--- src/rtl/player_action_arbiter.sv ---
// Per-frame arbiter that shares the single game_logic action port among up to
// four players. Each vsync rising edge snapshots every player's requests, then
// one action per active player is offered round-robin over valid/ready. The
// starting player rotates by one every frame.
//
// state | meaning
// IDLE  | waiting for a frame tick; inputs are not sampled
// SCAN  | one cycle per player: derive the action for r_cur from the snapshot
// ISSUE | action offered on act_*; held until act_ready
// DONE  | pulse frame_done, rotate the round-robin pointer
module player_action_arbiter #(
    parameter int MAX_PLAYERS = 4
) (
    input  logic                   clock,
    input  logic                   reset_n,
    input  logic                   vsync,
    input  logic                   pause,
    input  logic [1:0]             num_players,
    input  logic [MAX_PLAYERS-1:0] req_up,
    input  logic [MAX_PLAYERS-1:0] req_down,
    input  logic [MAX_PLAYERS-1:0] req_left,
    input  logic [MAX_PLAYERS-1:0] req_right,
    input  logic [MAX_PLAYERS-1:0] req_chop,
    input  logic [MAX_PLAYERS-1:0] req_carry,
    input  logic                   act_ready,
    output logic                   act_valid,
    output logic [1:0]             act_player,
    output logic [2:0]             act_code,
    output logic [MAX_PLAYERS-1:0] carry_state,
    output logic                   frame_done,
    output logic                   frame_overrun
);

    typedef enum logic [1:0] {
        S_IDLE  = 2'd0,
        S_SCAN  = 2'd1,
        S_ISSUE = 2'd2,
        S_DONE  = 2'd3
    } state_t;

    state_t                 r_state;
    logic                   r_vsync_q;
    logic [1:0]             r_rr_ptr;
    logic [1:0]             r_start;
    logic [1:0]             r_cur;
    logic [1:0]             r_visited;
    logic [2:0]             r_n;
    logic [MAX_PLAYERS-1:0] r_up_s;
    logic [MAX_PLAYERS-1:0] r_down_s;
    logic [MAX_PLAYERS-1:0] r_left_s;
    logic [MAX_PLAYERS-1:0] r_right_s;
    logic [MAX_PLAYERS-1:0] r_chop_s;
    logic [MAX_PLAYERS-1:0] r_carry_s;

    logic       w_tick;
    logic [2:0] w_n_in;
    logic [1:0] w_start_in;
    logic       w_last;
    logic [1:0] w_cur_next;
    logic [1:0] w_start_next;
    logic [2:0] w_code;

    // Tick detect, modulo-n successors and the action for the player under scan.
    // A carry mismatch outranks movement so a toggled switch is never starved.
    always_comb begin
        w_tick       = vsync & ~r_vsync_q;
        w_n_in       = {1'b0, num_players} + 3'd1;
        w_start_in   = ({1'b0, r_rr_ptr} < w_n_in) ? r_rr_ptr : 2'd0;
        w_last       = (({1'b0, r_visited} + 3'd1) == r_n);
        w_cur_next   = (({1'b0, r_cur} + 3'd1) == r_n) ? 2'd0 : r_cur + 2'd1;
        w_start_next = (({1'b0, r_start} + 3'd1) == r_n) ? 2'd0 : r_start + 2'd1;
        w_code       = 3'd0;
        if (r_carry_s[r_cur] != carry_state[r_cur]) begin
            w_code = r_carry_s[r_cur] ? 3'd6 : 3'd7;
        end else if (r_chop_s[r_cur]) begin
            w_code = 3'd5;
        end else if (r_up_s[r_cur]) begin
            w_code = 3'd1;
        end else if (r_down_s[r_cur]) begin
            w_code = 3'd2;
        end else if (r_left_s[r_cur]) begin
            w_code = 3'd3;
        end else if (r_right_s[r_cur]) begin
            w_code = 3'd4;
        end
    end

    // Frame FSM with registered handshake, carry and status outputs.
    always_ff @(posedge clock or negedge reset_n) begin
        if (!reset_n) begin
            r_state       <= S_IDLE;
            r_vsync_q     <= 1'b0;
            r_rr_ptr      <= 2'd0;
            r_start       <= 2'd0;
            r_cur         <= 2'd0;
            r_visited     <= 2'd0;
            r_n           <= 3'd1;
            r_up_s        <= '0;
            r_down_s      <= '0;
            r_left_s      <= '0;
            r_right_s     <= '0;
            r_chop_s      <= '0;
            r_carry_s     <= '0;
            act_valid     <= 1'b0;
            act_player    <= 2'd0;
            act_code      <= 3'd0;
            carry_state   <= '0;
            frame_done    <= 1'b0;
            frame_overrun <= 1'b0;
        end else begin
            r_vsync_q     <= vsync;
            frame_done    <= 1'b0;
            frame_overrun <= w_tick && (r_state != S_IDLE);
            case (r_state)
                S_IDLE: begin
                    if (w_tick && !pause) begin
                        r_up_s    <= req_up;
                        r_down_s  <= req_down;
                        r_left_s  <= req_left;
                        r_right_s <= req_right;
                        r_chop_s  <= req_chop;
                        r_carry_s <= req_carry;
                        r_n       <= w_n_in;
                        r_start   <= w_start_in;
                        r_cur     <= w_start_in;
                        r_visited <= 2'd0;
                        r_state   <= S_SCAN;
                    end
                end
                S_SCAN: begin
                    if (w_code != 3'd0) begin
                        act_valid  <= 1'b1;
                        act_player <= r_cur;
                        act_code   <= w_code;
                        r_state    <= S_ISSUE;
                    end else if (w_last) begin
                        r_state <= S_DONE;
                    end else begin
                        r_cur     <= w_cur_next;
                        r_visited <= r_visited + 2'd1;
                    end
                end
                S_ISSUE: begin
                    if (act_ready) begin
                        act_valid <= 1'b0;
                        if (act_code == 3'd6) begin
                            carry_state[r_cur] <= 1'b1;
                        end else if (act_code == 3'd7) begin
                            carry_state[r_cur] <= 1'b0;
                        end
                        if (w_last) begin
                            r_state <= S_DONE;
                        end else begin
                            r_cur     <= w_cur_next;
                            r_visited <= r_visited + 2'd1;
                            r_state   <= S_SCAN;
                        end
                    end
                end
                S_DONE: begin
                    frame_done <= 1'b1;
                    r_rr_ptr   <= w_start_next;
                    r_state    <= S_IDLE;
                end
                default: r_state <= S_IDLE;
            endcase
        end
    end

endmodule
--- config.mk ---
export PLATFORM = asap7
export DESIGN_NAME = player_action_arbiter
export DESIGN_NICKNAME = d
export VERILOG_FILES = /design/src/rtl/player_action_arbiter.sv
export SDC_FILE = /design/constraint.sdc
export NUM_CORES = 1
export LEC_CHECK = 0
export BUFFER_PORTS_ARGS = -buffer_cell BUFx2_ASAP7_75t_R
export CORE_ASPECT_RATIO = 1.4
export CORE_MARGIN = 0.5
export CORE_UTILIZATION = 30
export CORNER = WC
export CTS_CLUSTER_SIZE = 30
export DETAILED_ROUTE_END_ITERATION = 16
export SLEW_MARGIN = 25
export SYNTH_ARGS = -nofsm -noshare
export SYNTH_HDL_FRONTEND = slang
export SYNTH_SLANG_ARGS = --single-unit
--- constraint.sdc ---
# times in ps, capacitances in fF
create_clock -name clock -period 1520 [get_ports clock]
set_input_delay 228 -clock clock [delete_from_list [all_inputs] [get_ports clock]]
set_output_delay 228 -clock clock [all_outputs]
set_load 2 [all_outputs]
Word-level counts from Yosys, hierarchy flattened

Cells that the tools add are included.

Equal/unequal tests: 14
Bitwise operators: 5
Order comparisons: 3
Multiplexer cells: 48
Reductions and logical operators: 16
Add/subtract/negate cells: 7

Operators by type and width:

| operator                                           | number |
|---|---|
| two-way mux 2 bit                                  | 16 |
| two-way mux 3 bit                                  | 6 |
| binary-select mux 1 bit (select 2 bit)             | 7 |
| adder 2 x 1 -> 3 bit, second input constant        | 4 |
| two-way mux 1 bit                                  | 12 |
| one-hot mux 2 bit (3 select lines)                 | 2 |
| == test 3 bit                                      | 3 |
| AND reduction 3 bit                                | 3 |
| two-way mux 4 bit                                  | 2 |
| != test 2 bit, second input constant               | 4 |
| one-hot mux 2 bit (4 select lines)                 | 1 |
| adder 2 x 1 -> 2 bit, second input constant        | 3 |
| == test 3 bit, second input constant               | 2 |
| nonzero test 2 bit                                 | 3 |
| nonzero test 3 bit                                 | 2 |
| AND 4 bit                                          | 1 |
| == test 2 bit, second input constant               | 2 |
| inverter 4 bit                                     | 1 |
| bitwise OR 4 bit                                   | 1 |
| AND reduction 2 bit                                | 2 |
| AND reduction 4 bit                                | 1 |
| logical AND 1 bit                                  | 3 |
| < comparator 2 x 3 -> 1 bit                        | 1 |
| < comparator 2 x 3 -> 1 bit, second input constant | 1 |
| other kinds (10)                                   | 10 |

Logic and storage cells: 112
Input bits: 31
Output and inout bits: 12
Flip-flop bits (word level): 50

Depth between registers and ports, before layout

Gate-level depths: netlist of run 1.

Depth in word-level cells: 11
Mapped depth: 9
Mapped depth without buffers: 7

Worst setup path before layout of run 1

Ideal clock, no wire load.

Path type: input -> register
From: in pause
To: reg r_n[1]
Buffers on the path: 2
Arrival: 493.0 ps
Library setup time: 34.2 ps
Required time: 1485.8 ps
Stages: 5
Slack: 992.8 ps
Cells stage by stage: INVx1 > AND5x1 > BUFx2 > BUFx2 > OA21x2

Word-level cells in the longest chain between the ends: 3

Ends and longest elaborated chain:

| what                          | RTL line | text |
|---|---|---|
| start: declaration            | 17       | `input logic pause,` |
| zero test 1 bit               | 116      | `if (w_tick && !pause) begin` |
| logical AND 1 bit             | 116      |  |
| AND reduction 2 bit (no line) | n/a      |  |
| end signal: assignment        | 123      | `r_n <= w_n_in;` |
| end: declaration              | 47       | `logic [2:0] r_n;` |

No other way between the ends.
A chain may end at the register's enable or synchronous reset.

Worst setup path in the final report of run 1

From: reg r_cur[1]
To: reg r_visited[0]

Word-level cells in the longest chain between the ends: 11
Elaborated cells between the ends (all ways): 25
Classes of those cells: 2 x eq/ne; 21 x mux; 2 x reduce/logical

Ends and longest elaborated chain:

| what                                    | RTL line | text |
|---|---|---|
| start: declaration                      | 45       | `logic [1:0] r_cur;` |
| start signal: assignment                | 125      | `r_cur <= w_start_in;` |
| start signal: assignment                | 139      | `r_cur <= w_cur_next;` |
| start signal: assignment                | 154      | `r_cur <= w_cur_next;` |
| binary-select mux 1 bit (select 2 bit)  | 83       | `end else if (r_right_s[r_cur]) begin` |
| two-way mux 1 bit (implied by the code) | 83       |  |
| two-way mux 3 bit                       | 83       |  |
| two-way mux 3 bit                       | 81       | `end else if (r_left_s[r_cur]) begin` |
| two-way mux 3 bit                       | 79       | `end else if (r_down_s[r_cur]) begin` |
| two-way mux 3 bit                       | 77       | `end else if (r_up_s[r_cur]) begin` |
| two-way mux 3 bit                       | 75       | `end else if (r_chop_s[r_cur]) begin` |
| two-way mux 3 bit (*)                   | 73       | `if (r_carry_s[r_cur] != carry_state[r_cur]) begin` |
| nonzero test 3 bit (*)                  | 131      | `if (w_code != 3'd0) begin` |
| != test 2 bit (no line) (*)             | n/a      |  |
| AND reduction 4 bit (no line) (*)       | n/a      |  |
| end signal: assignment                  | 140      | `r_visited <= r_visited + 2'd1;` |
| end signal: assignment                  | 155      | `r_visited <= r_visited + 2'd1;` |
| end: declaration                        | 46       | `logic [1:0] r_visited;` |

Mark *: on every way between the ends. The rest lies on a longest branch, timed or not. The select of a mux whose other input is x is not followed.

==> impl_metrics.py, run 1 <==
metrics = {
    "routing": {
        "drt_iter0_drc": 82,
        "routed_wl_microns": 708,
        "remaining_drc_errors": 0,
        "via_per_inst": 5.60,
        "vias": 2675,
        "firstDrtPassIters": 4,
        "ant_nets": 0,
        "wire_per_inst_microns": 1.48,
    },
    "yosys": {
        "synth_common_cells": "DFFASRHQNx1 (50), INVx1 (41), NOR2x1 (39)",
        "yosys_most_used_dff": "DFFASRHQNx1",
        "syn-instance-count": 289,
        "ys_types": 31,
        "avgSynthCellArea_sq_um": 0.139,
        "async_flop_share_pct": 100,
        "yosysTopAreaCell": "DFFASRHQNx1",
        "ys_seq_area_share_pct": 47.1,
        "ys_warn_count": 1,
        "yosysTopAreaCellShare_pct": 47.1,
        "synthMostInstantiatedCell": "DFFASRHQNx1",
        "synth_area_leaders": "DFFASRHQNx1 (47%), NOR2x1 (8.5%), AO21x1 (7.4%)",
        "ys_ff_latch": 50,
        "syn_area_sq_um": 40.3,
    },
    "pwr": {
        "switching_share_pct": 37.7,
        "p_comb_share_pct": 50.6,
        "cellLeakagePower_nw": 408,
        "p_switching_mw": 0.0617,
        "intPower_mw": 0.102,
        "power.share.clock_pct": 11.3,
        "seqPwrFrac_pct": 38.1,
        "peakVddDrop_uv": 957,
        "power_density_nw_per_um2": 3390,
    },
    "sta": {
        "worst_slack_ps": 912,
        "tns_ps": 0,
        "setup_violations": 0,
        "timing.final.crit_period_ps": 608,
        "slew_headroom_pct": 32.7,
        "max_freq_mhz": 1640,
        "maxSlewViolCount": 0,
        "rsz0062_at_grt": "false",
        "period_share_pct": 40.0,
        "tightestPinTransition_ps": 216,
        "clock_skew_ps": 6.07,
        "finalHoldViolCount": 0,
    },
    "floorplan": {
        "die_x_microns": 10.8,
        "die_area_sq_um": 159,
        "row_count": 50,
        "core_sq_um": 131,
        "pin_count": 43,
        "initial_core_util_pct": 30.7,
        "die_h_microns": 14.7,
    },
    "worst_setup_path": {
        "timing.rr.end": "r_visited[0]$_DFFE_PN0P_",
        "critPathCaptureType": "register",
        "reg2reg_from": "r_cur[1]$_DFFE_PN0P_",
        "r2r_slack_ps": 912,
        "arrival_ps": 659,
        "critPathRequiredTime_ps": 1571,
        "path_max_fanout": 13,
        "reg2reg_depth": 7,
        "crit_type": "register to register",
        "start_kind": "register",
    },
    "grt": {
        "grt_pass1_vias": 2662,
        "grt_max_degree": 63,
        "grt.total_usage_pct": 5.86,
        "grt_overflow": 0,
        "grt_pass1_wl_microns": 1180,
    },
    "clock_network": {
        "cts_setup_buffers": 0,
        "path_clk_slew_ps": 41,
        "cts-root-buf": "BUFx4",
        "htree_levels": 2,
        "post_cts_resize_count": 0,
        "clk_path_buf_depth": 2,
        "cts_tree": "built",
        "cts_hold_buf": 0,
        "cts.sink_count": 50,
        "clock_latency_ps": 84,
        "cts_inserted_buffers": 5,
    },
    "status": {
        "run_status": "completed",
    },
    "min_path": {
        "hold_depth": 1,
        "hold_path.class": "register to register",
        "min-delay-start": "carry_state[0]$_DFFE_PN0P_",
        "holdPathEnd": "carry_state[0]$_DFFE_PN0P_",
    },
    "finish": {
        "nets": 408,
        "drive_gt1_share_pct": 27.2,
        "area_growth_pct": 20.0,
        "num_antenna_cells": 0,
    },
    "job": {
        "maxCapViolCount": 0,
    },
    "placement": {
        "port_buffers": 42,
        "dp_hpwl_microns": 531,
        "routabilityCongestion": 0.551,
        "pre_cts_slack_ps": 908,
    },
}
-- per-layer routing --
layer | wire [microns] | track usage (%) | share of wire, % | vias to the layer above
M7 | 0 | 0 | 0 | -
M6 | 0 | 0 | 0 | 0
M5 | 23 | 1.99 | 3.2 | 0
M4 | 42 | 1.55 | 5.9 | 24
M3 | 374 | 12.7 | 53 | 101
M2 | 267 | 12.1 | 38 | 1465
M1 | - | - | - | 1085
-- critical path: stages (launching register included) --
cell         delay [ps]
DFFASRHQNx1         151
INVx1                75
OA211x2              82
AO21x1               41
XOR2x2               59
AND3x2               79
NOR2x2               53
OAI22x1              34
-- how the worst max path moves through the flow --
| stage | from | to | slack (ps) | depth (start not counted) |
|---|---|---|---|---|
| finish | r_cur[1]$_DFFE_PN0P_ | r_visited[0]$_DFFE_PN0P_ | 912 | 7 |
| global route | r_cur[1]$_DFFE_PN0P_ | r_visited[0]$_DFFE_PN0P_ | 879 | 7 |
| global placement | pause | r_visited[1]$_DFFE_PN0P_ | 905 | 7 |
| detailed placement | pause | r_visited[1]$_DFFE_PN0P_ | 908 | 7 |
| CTS | r_cur[1]$_DFFE_PN0P_ | r_visited[0]$_DFFE_PN0P_ | 903 | 7 |
| floorplan | pause | r_n[1]$_DFFE_PN0P_ | 993 | 5 |
-- kinds of logic (layout without fill, tap and decap cells) --
| logic type | Yosys count | after routing | share of synthesized area [%] |
|---|---|---|---|
| flip-flops | 50 | 50 | 47.1 |
| XOR/XNOR | 4 | 4 | 1.59 |
| AO/OA/AOI/OAI | 87 | 87 | 22.8 |
| adder cells (fa/ha/maj) | 1 | 1 | 0.326 |
| AND/OR/NAND/NOR | 92 | 92 | 20.5 |
| other | 1 | 50 | 0.109 |
| buffers and inverters | 54 | 94 | 7.64 |
-- metrics by stage --
step	hold WS, ps	util [%]	power, mW	cell area, sq um	std cells
floorplan	89.5	-	0.137	42.4	338
global placement	96.4	36.1	0.146	47.4	470
detailed placement	97.9	36.1	0.147	47.4	470
CTS	97.6	36.8	0.165	48.3	478
global route	99.0	36.8	0.171	48.3	478
finish	95.5	36.8	0.164	48.3	478
-- registers in the layout, indices dropped and copies added, names as in the netlist, 4 cells and up --
register and count:
carry_state 4, r_carry_s 4, r_chop_s 4, r_down_s 4
r_left_s 4, r_right_s 4, r_up_s 4
-- power groups by stage --
stage	Combinational, mW	Sequential, mW	Clock [mW]
2_1_floorplan	0.0749	0.0617	0
3_3_place_gp	0.0825	0.0635	0
3_5_place_dp	0.0831	0.0635	0
4_1_cts	0.0835	0.0627	0.0188
5_1_grt	0.0879	0.0636	0.0196
6_report	0.0829	0.0624	0.0184
-- final cells by class --
class                           instances  area (sq um)
Clock buffer                            8         0.962
Sequential cell                        50          19.0
Multi-Input combinational cell        184          18.2
Fill cell                             690          82.9
Tap cell                              100          2.92
Timing Repair Buffer                   45          3.32
Inverter                               41          1.79
Tie cell                               50          2.19
-- cell usage in the layout, fill, tap and decap left out, types with 2 or more instances in the layout --
| master | netlist | final |
|---|---|---|
| OAI22x1 | 3 | 3 |
| XOR2x2 | 2 | 2 |
| NAND2x1 | 22 | 22 |
| XNOR2x2 | 2 | 2 |
| AND3x1 | 3 | 3 |
| BUFx4 | 0 | 5 |
| OR2x2 | 3 | 3 |
| BUFx2 | 10 | 45 |
| OR3x1 | 13 | 13 |
| NOR2x1 | 39 | 39 |
| DFFASRHQNx1 | 50 | 50 |
| OA211x2 | 19 | 19 |
| TIEHIx1 | 1 | 50 |
| OAI21x1 | 6 | 6 |
| AOI21x1 | 6 | 6 |
| INVx1 | 41 | 41 |
| OR4x1 | 3 | 3 |
| OA21x2 | 15 | 15 |
| AND2x2 | 4 | 4 |
| AO21x1 | 34 | 34 |
No activity file was read; power rests on OpenSTA's default activity.
==> run 2: changes to the inputs <==
==> constraint.sdc (replaced) <==
# times in ps, capacitances in fF
create_clock -name clock -period 517 [get_ports clock]
set_input_delay 77.55 -clock clock [delete_from_list [all_inputs] [get_ports clock]]
set_output_delay 77.55 -clock clock [all_outputs]
set_load 2 [all_outputs]
==> run 2 against run 1 <==
Compared with the run above: clock skew increased by 0.56 ps; clock power increased by 140%; critical path depth increased by 2; register-to-register slack got worse by 890 ps; cell area increased by 2.4%; worst setup slack got worse by 890 ps; first-iteration DRC count decreased by 17%; power increased to 3.0 times the previous value; cell count increased by 2.3%; critical endpoint is now r_visited[1]$_DFFE_PN0P_; largest cell class unchanged.
==> impl_metrics.py, run 2 (same netlist as run 1, synthesis figures left out) <==
metrics = {
    "status": {
        "run_status": "completed",
    },
    "worst_setup_path": {
        "reg2reg_depth": 9,
        "crit_type": "register to register",
        "critPathMaxStageDelay_ps": 105,
        "arrival_ps": 558,
        "r2r_slack_ps": 17,
        "crit_family": "compound AO/OA/AOI/OAI gates",
        "start_kind": "register",
        "critPathCapture": "r_visited[1]$_DFFE_PN0P_",
        "critPathRequiredTime_ps": 575,
        "cp.depth": 9,
        "path_max_fanout": 17,
        "timing.rr.end": "r_visited[1]$_DFFE_PN0P_",
        "critPathCaptureType": "register",
        "cp-startpoint": "r_cur[0]$_DFFE_PN0P_",
        "reg2reg_from": "r_cur[0]$_DFFE_PN0P_",
        "cpMaxStageDelayCell": "DFFASRHQNx1",
        "worst-path-buf-inv": 2,
        "crit_chain": "BUFx6f -> NAND2x1 -> OA211x2 -> AO21x1 -> XOR2x2 -> AND3x4 -> BUFx2 -> NAND2x1 -> OA211x2",
    },
    "floorplan": {
        "die_x_microns": 10.8,
        "row_count": 50,
        "pin_count": 43,
        "core_sq_um": 131,
        "die_h_microns": 14.7,
        "die_area_sq_um": 159,
        "initial_core_util_pct": 30.7,
    },
    "clock_network": {
        "cts.sink_count": 50,
        "cts_tree": "built",
        "cts_inserted_buffers": 5,
        "clk_path_buf_depth": 2,
        "path_clk_slew_ps": 41,
        "cts_setup_buffers": 0,
        "htree_levels": 2,
        "cts-root-buf": "BUFx4",
        "clock_latency_ps": 84,
    },
    "grt": {
        "grt_overflow": 0,
        "grt_pass1_wl_microns": 1170,
        "grt_max_degree": 60,
        "grt_pass1_vias": 2630,
        "grt.total_usage_pct": 5.84,
    },
    "finish": {
        "final_cell_mix": "DFFASRHQNx1 (50), TIEHIx1 (50), BUFx2 (50), INVx1 (41), NOR2x1 (39)",
        "multi_input_area_sq_um": 18.3,
        "n_fill_cell": 685,
        "regArea_sq_um": 19.0,
        "drive_gt1_share_pct": 29.3,
        "nets": 419,
        "area_growth_pct": 22.9,
        "num_antenna_cells": 0,
    },
    "routing": {
        "wl_m2_microns": 273,
        "remaining_drc_errors": 0,
        "routed_wl_microns": 705,
        "m3_length_microns": 367,
        "firstDrtPassIters": 2,
        "via_per_inst": 5.58,
        "wire_per_inst_microns": 1.44,
        "ant_nets": 0,
        "drt_iter0_drc": 68,
        "topRoutingLayerUsed": "M5",
        "vias": 2729,
        "dr_wl_m4_microns": 34,
    },
    "placement": {
        "routabilityCongestion": 0.544,
        "dp_hpwl_microns": 537,
        "pre_cts_slack_ps": 9.23,
        "port_buffers": 42,
    },
    "sta": {
        "period_share_pct": 96.7,
        "rsz0062_at_grt": "false",
        "finalHoldViolCount": 0,
        "timing.final.crit_period_ps": 500,
        "maxSlewViolCount": 0,
        "clock_skew_ps": 6.63,
        "tightestPinTransition_ps": 180,
        "max_freq_mhz": 2000,
        "setup_violations": 0,
        "tns_ps": 0,
        "worst_slack_ps": 17.0,
        "slew_headroom_pct": 43.9,
    },
    "pwr": {
        "cellLeakagePower_nw": 431,
        "peakVddDrop_uv": 2240,
        "power_density_nw_per_um2": 9770,
    },
    "min_path": {
        "hold_path.class": "input pin to asynchronous set/reset pin",
    },
    "job": {
        "maxCapViolCount": 0,
    },
}
## run 2: area by class of cell
cell class | count | share of cell area (%)
multi-input combinational | 184 | 37.0
tie | 50 | 4.42
clock inverter | 2 | 0.324
timing repair buffer | 56 | 9.28
clock buffer | 6 | 1.18
tap | 100 | 5.89
inverter | 41 | 3.63
sequential | 50 | 38.3
## run 2: how the worst min path moves through the flow
stage	start	to	slack, ps
final	reset_n	r_cur[0]$_DFFE_PN0P_	10
after global routing	reset_n	r_cur[0]$_DFFE_PN0P_	5
after CTS	req_right[1]	r_right_s[1]$_DFFE_PN0P_	13
after detailed placement	vsync	r_vsync_q$_DFF_PN0_	88
after global placement	vsync	r_vsync_q$_DFF_PN0_	88
after floorplan	reset_n	r_n[0]$_DFFE_PN1P_	35
## run 2: stage by stage
stage	utilization, %	cell area [sq um]	hold WS, ps	power, mW	std cells
after floorplan	-	42.4	34.7	0.401	338
after global placement	36.7	48.1	87.8	0.438	477
after detailed placement	36.7	48.1	88.2	0.440	477
after CTS	37.3	48.9	13.2	0.484	486
after global routing	37.7	49.5	5.23	0.505	489
final	37.7	49.5	10.1	0.483	489
## run 2: per-layer routing
metal	up-vias	GRT usage, %
M1	1107	-
M2	1501	12.4
M3	96	12.3
M4	25	1.34
M5	0	2.38
M6	0	0
M7	-	0
## run 2: timing repair
item                                   4_1_cts  5_1_grt
setup endpoints to repair                    0        5
gates resized for setup                      0        1
endpoints found under the hold margin        1        8
hold buffers                                 1        1
## run 2: power by group
| part | leakage, nW | internal (mW) | switching [mW] |
|---|---|---|---|
| clock network | 11.7 | 0.0166 | 0.0280 |
| registers | 118 | 0.147 | 0.0356 |
| logic | 301 | 0.134 | 0.122 |
## run 2: worst reg2reg max path, stage by stage (launching register included)
cell	delay, ps
DFFASRHQNx1	105
BUFx6f	47
NAND2x1	17
OA211x2	54
AO21x1	41
XOR2x2	51
AND3x4	56
BUFx2	44
NAND2x1	21
OA211x2	39
==> run 3: changes to the inputs <==
--- a/config.mk
+++ b/config.mk
@@ -12,6 +12,7 @@
 export CORNER = WC
 export CTS_CLUSTER_SIZE = 30
 export DETAILED_ROUTE_END_ITERATION = 16
+export REMOVE_ABC_BUFFERS = 1
 export SLEW_MARGIN = 25
 export SYNTH_ARGS = -nofsm -noshare
 export SYNTH_HDL_FRONTEND = slang
==> run 3 against run 2 <==
Compared with the run above: sequential cell count unchanged; routed wire length up 2.4%; first-iteration DRC count up 22%; clock power grew 14%; combinational power barely moved; sequential power about the same; cell count is 0.61% lower; cell area decreased by 0.32%; register-to-register slack worse by 2 ps; critical path depth unchanged; power is 0.94% higher; sequential share of layout area up 0.12 points; largest power group unchanged.
==> impl_metrics.py, run 3 (same netlist as run 1, synthesis figures left out) <==
metrics = {
    "status": {
        "run_status": "completed",
    },
    "grt": {
        "grt_pass1_wl_microns": 1190,
        "grt_pass1_vias": 2665,
        "grt_overflow": 0,
        "grt.total_usage_pct": 5.90,
        "m2_usage_pct": 13.0,
        "grtUsagem3_pct": 12.4,
        "busiest_layer": "M2",
        "grt_max_degree": 49,
        "grt_use_m4_pct": 1.47,
    },
    "job": {
        "maxCapViolCount": 0,
    },
    "min_path": {
        "hold_path.class": "input pin to asynchronous set/reset pin",
    },
    "clock_network": {
        "htree_levels": 2,
        "cts_inserted_buffers": 5,
        "cts_setup_buffers": 0,
        "path_clk_slew_ps": 45,
        "cts_tree": "built",
        "clock_latency_ps": 86,
        "clk_path_buf_depth": 2,
        "cts-root-buf": "BUFx4",
        "cts.sink_count": 50,
    },
    "placement": {
        "dp_hpwl_microns": 549,
        "port_buffers": 42,
        "dpl_cell_area_sq_um": 48.0,
        "pre_cts_slack_ps": 11.9,
        "placed_cells": 477,
        "routabilityCongestion": 0.542,
    },
    "worst_setup_path": {
        "start_kind": "register",
        "crit_chain": "BUFx6f -> NAND2x1 -> OA211x2 -> AO21x1 -> XOR2x2 -> AND3x4 -> BUFx2 -> OA21x2 -> AOI21x1",
        "critPathMaxStageDelay_ps": 105,
        "critPathCaptureType": "register",
        "worst-path-buf-inv": 2,
        "critPathRequiredTime_ps": 574,
        "crit_family": "compound AO/OA/AOI/OAI gates",
        "crit_type": "register to register",
        "path_max_fanout": 17,
        "cpMaxStageDelayCell": "DFFASRHQNx1",
        "arrival_ps": 559,
    },
    "sta": {
        "slew_headroom_pct": 48.8,
        "max_freq_mhz": 1990,
        "rsz0062_at_grt": "false",
        "tns_ps": 0,
        "timing.final.crit_period_ps": 502,
        "clock_skew_ps": 7.00,
        "maxSlewViolCount": 0,
        "setup_violations": 0,
        "period_share_pct": 97.2,
        "tightestPinTransition_ps": 164,
        "finalHoldViolCount": 0,
        "worst_slack_ps": 14.7,
    },
    "routing": {
        "firstDrtPassIters": 3,
        "via_per_inst": 5.70,
        "drt_iter0_drc": 83,
        "routed_wl_microns": 722,
        "vias": 2771,
        "ant_nets": 0,
        "wire_per_inst_microns": 1.49,
        "remaining_drc_errors": 0,
    },
    "finish": {
        "nets": 416,
        "finish.instance_area_sq_um": 49.3,
        "area_growth_pct": 22.5,
        "drive_gt1_share_pct": 28.8,
        "num_antenna_cells": 0,
        "final_cell_mix": "DFFASRHQNx1 (50), TIEHIx1 (50), BUFx2 (47), INVx1 (41), NOR2x1 (39)",
        "stdcell_count": 486,
    },
    "pwr": {
        "cellLeakagePower_nw": 424,
        "power_density_nw_per_um2": 9890,
        "finalPower_mw": 0.488,
        "peakVddDrop_uv": 2100,
    },
    "floorplan": {
        "die_h_microns": 14.7,
        "pin_count": 43,
        "core_sq_um": 131,
        "initial_core_util_pct": 30.7,
        "die_x_microns": 10.8,
        "row_count": 50,
        "die_area_sq_um": 159,
    },
}
[run 3: final timing paths]
path                                            start  slack [ps]                         end  cells after the start
max                              r_cur[0]$_DFFE_PN0P_          15   act_player[0]$_DFFE_PN0P_                      9
max in group asynchronous                     reset_n         383       r_up_s[1]$_DFFE_PN0P_                      2
min                                           reset_n           9     r_rr_ptr[1]$_DFFE_PN0P_                      1
min in group clock                        req_left[2]          15     r_left_s[2]$_DFFE_PN0P_                      2
min reg2reg                carry_state[0]$_DFFE_PN0P_          97  carry_state[0]$_DFFE_PN0P_                      1
max reg2reg                      r_cur[0]$_DFFE_PN0P_          15   act_player[0]$_DFFE_PN0P_                      9
[run 3: worst register-to-register path, stage by stage, from the launching register on]
cell and delay, ps:
DFFASRHQNx1 105, BUFx6f 47, NAND2x1 19, OA211x2 54, AO21x1 40, XOR2x2 50, AND3x4 56, BUFx2 44
OA21x2 41, AOI21x1 18
[run 3: final cells by class]
cell class / count / area (sq um)
tie: 50 / 2.19
clock inverter: 2 / 0.394
sequential: 50 / 19.0
fill: 700 / 81.9
multi-input combinational: 184 / 18.3
tap: 100 / 2.92
timing repair buffer: 53 / 4.10
inverter: 41 / 1.79
clock buffer: 6 / 0.685
[run 3: layer usage]
layer | share of wire (%) | up-vias | routed length (microns)
M2 | 38 | 1539 | 276
M7 | 0 | - | 0
M4 | 5.1 | 26 | 37
M5 | 3.5 | 0 | 25
M1 | - | 1101 | -
M6 | 0 | 0 | 0
M3 | 53 | 105 | 383
[run 3: timing repair]
action / in CTS / in global routing
hold endpoints to repair: 1 / 0
resized for setup: 0 / 1
endpoints found under the setup margin: 0 / 4
hold buffers: 1 / 0
[run 3: power breakdown]
part	switching [mW]	internal, mW	leakage [nW]
logic	0.122	0.132	292
registers	0.0357	0.147	118
clock network	0.0302	0.0207	14.5
total	0.188	0.300	424
[run 3: metrics by stage]
| step | hold slack (ps) | util [%] |
|---|---|---|
| after global routing | 7.87 | 37.6 |
| after CTS | 11.2 | 37.5 |
| after floorplan | 34.7 | - |
| final | 8.86 | 37.6 |
| after detailed placement | 88.3 | 36.6 |
| after global placement | 87.9 | 36.6 |
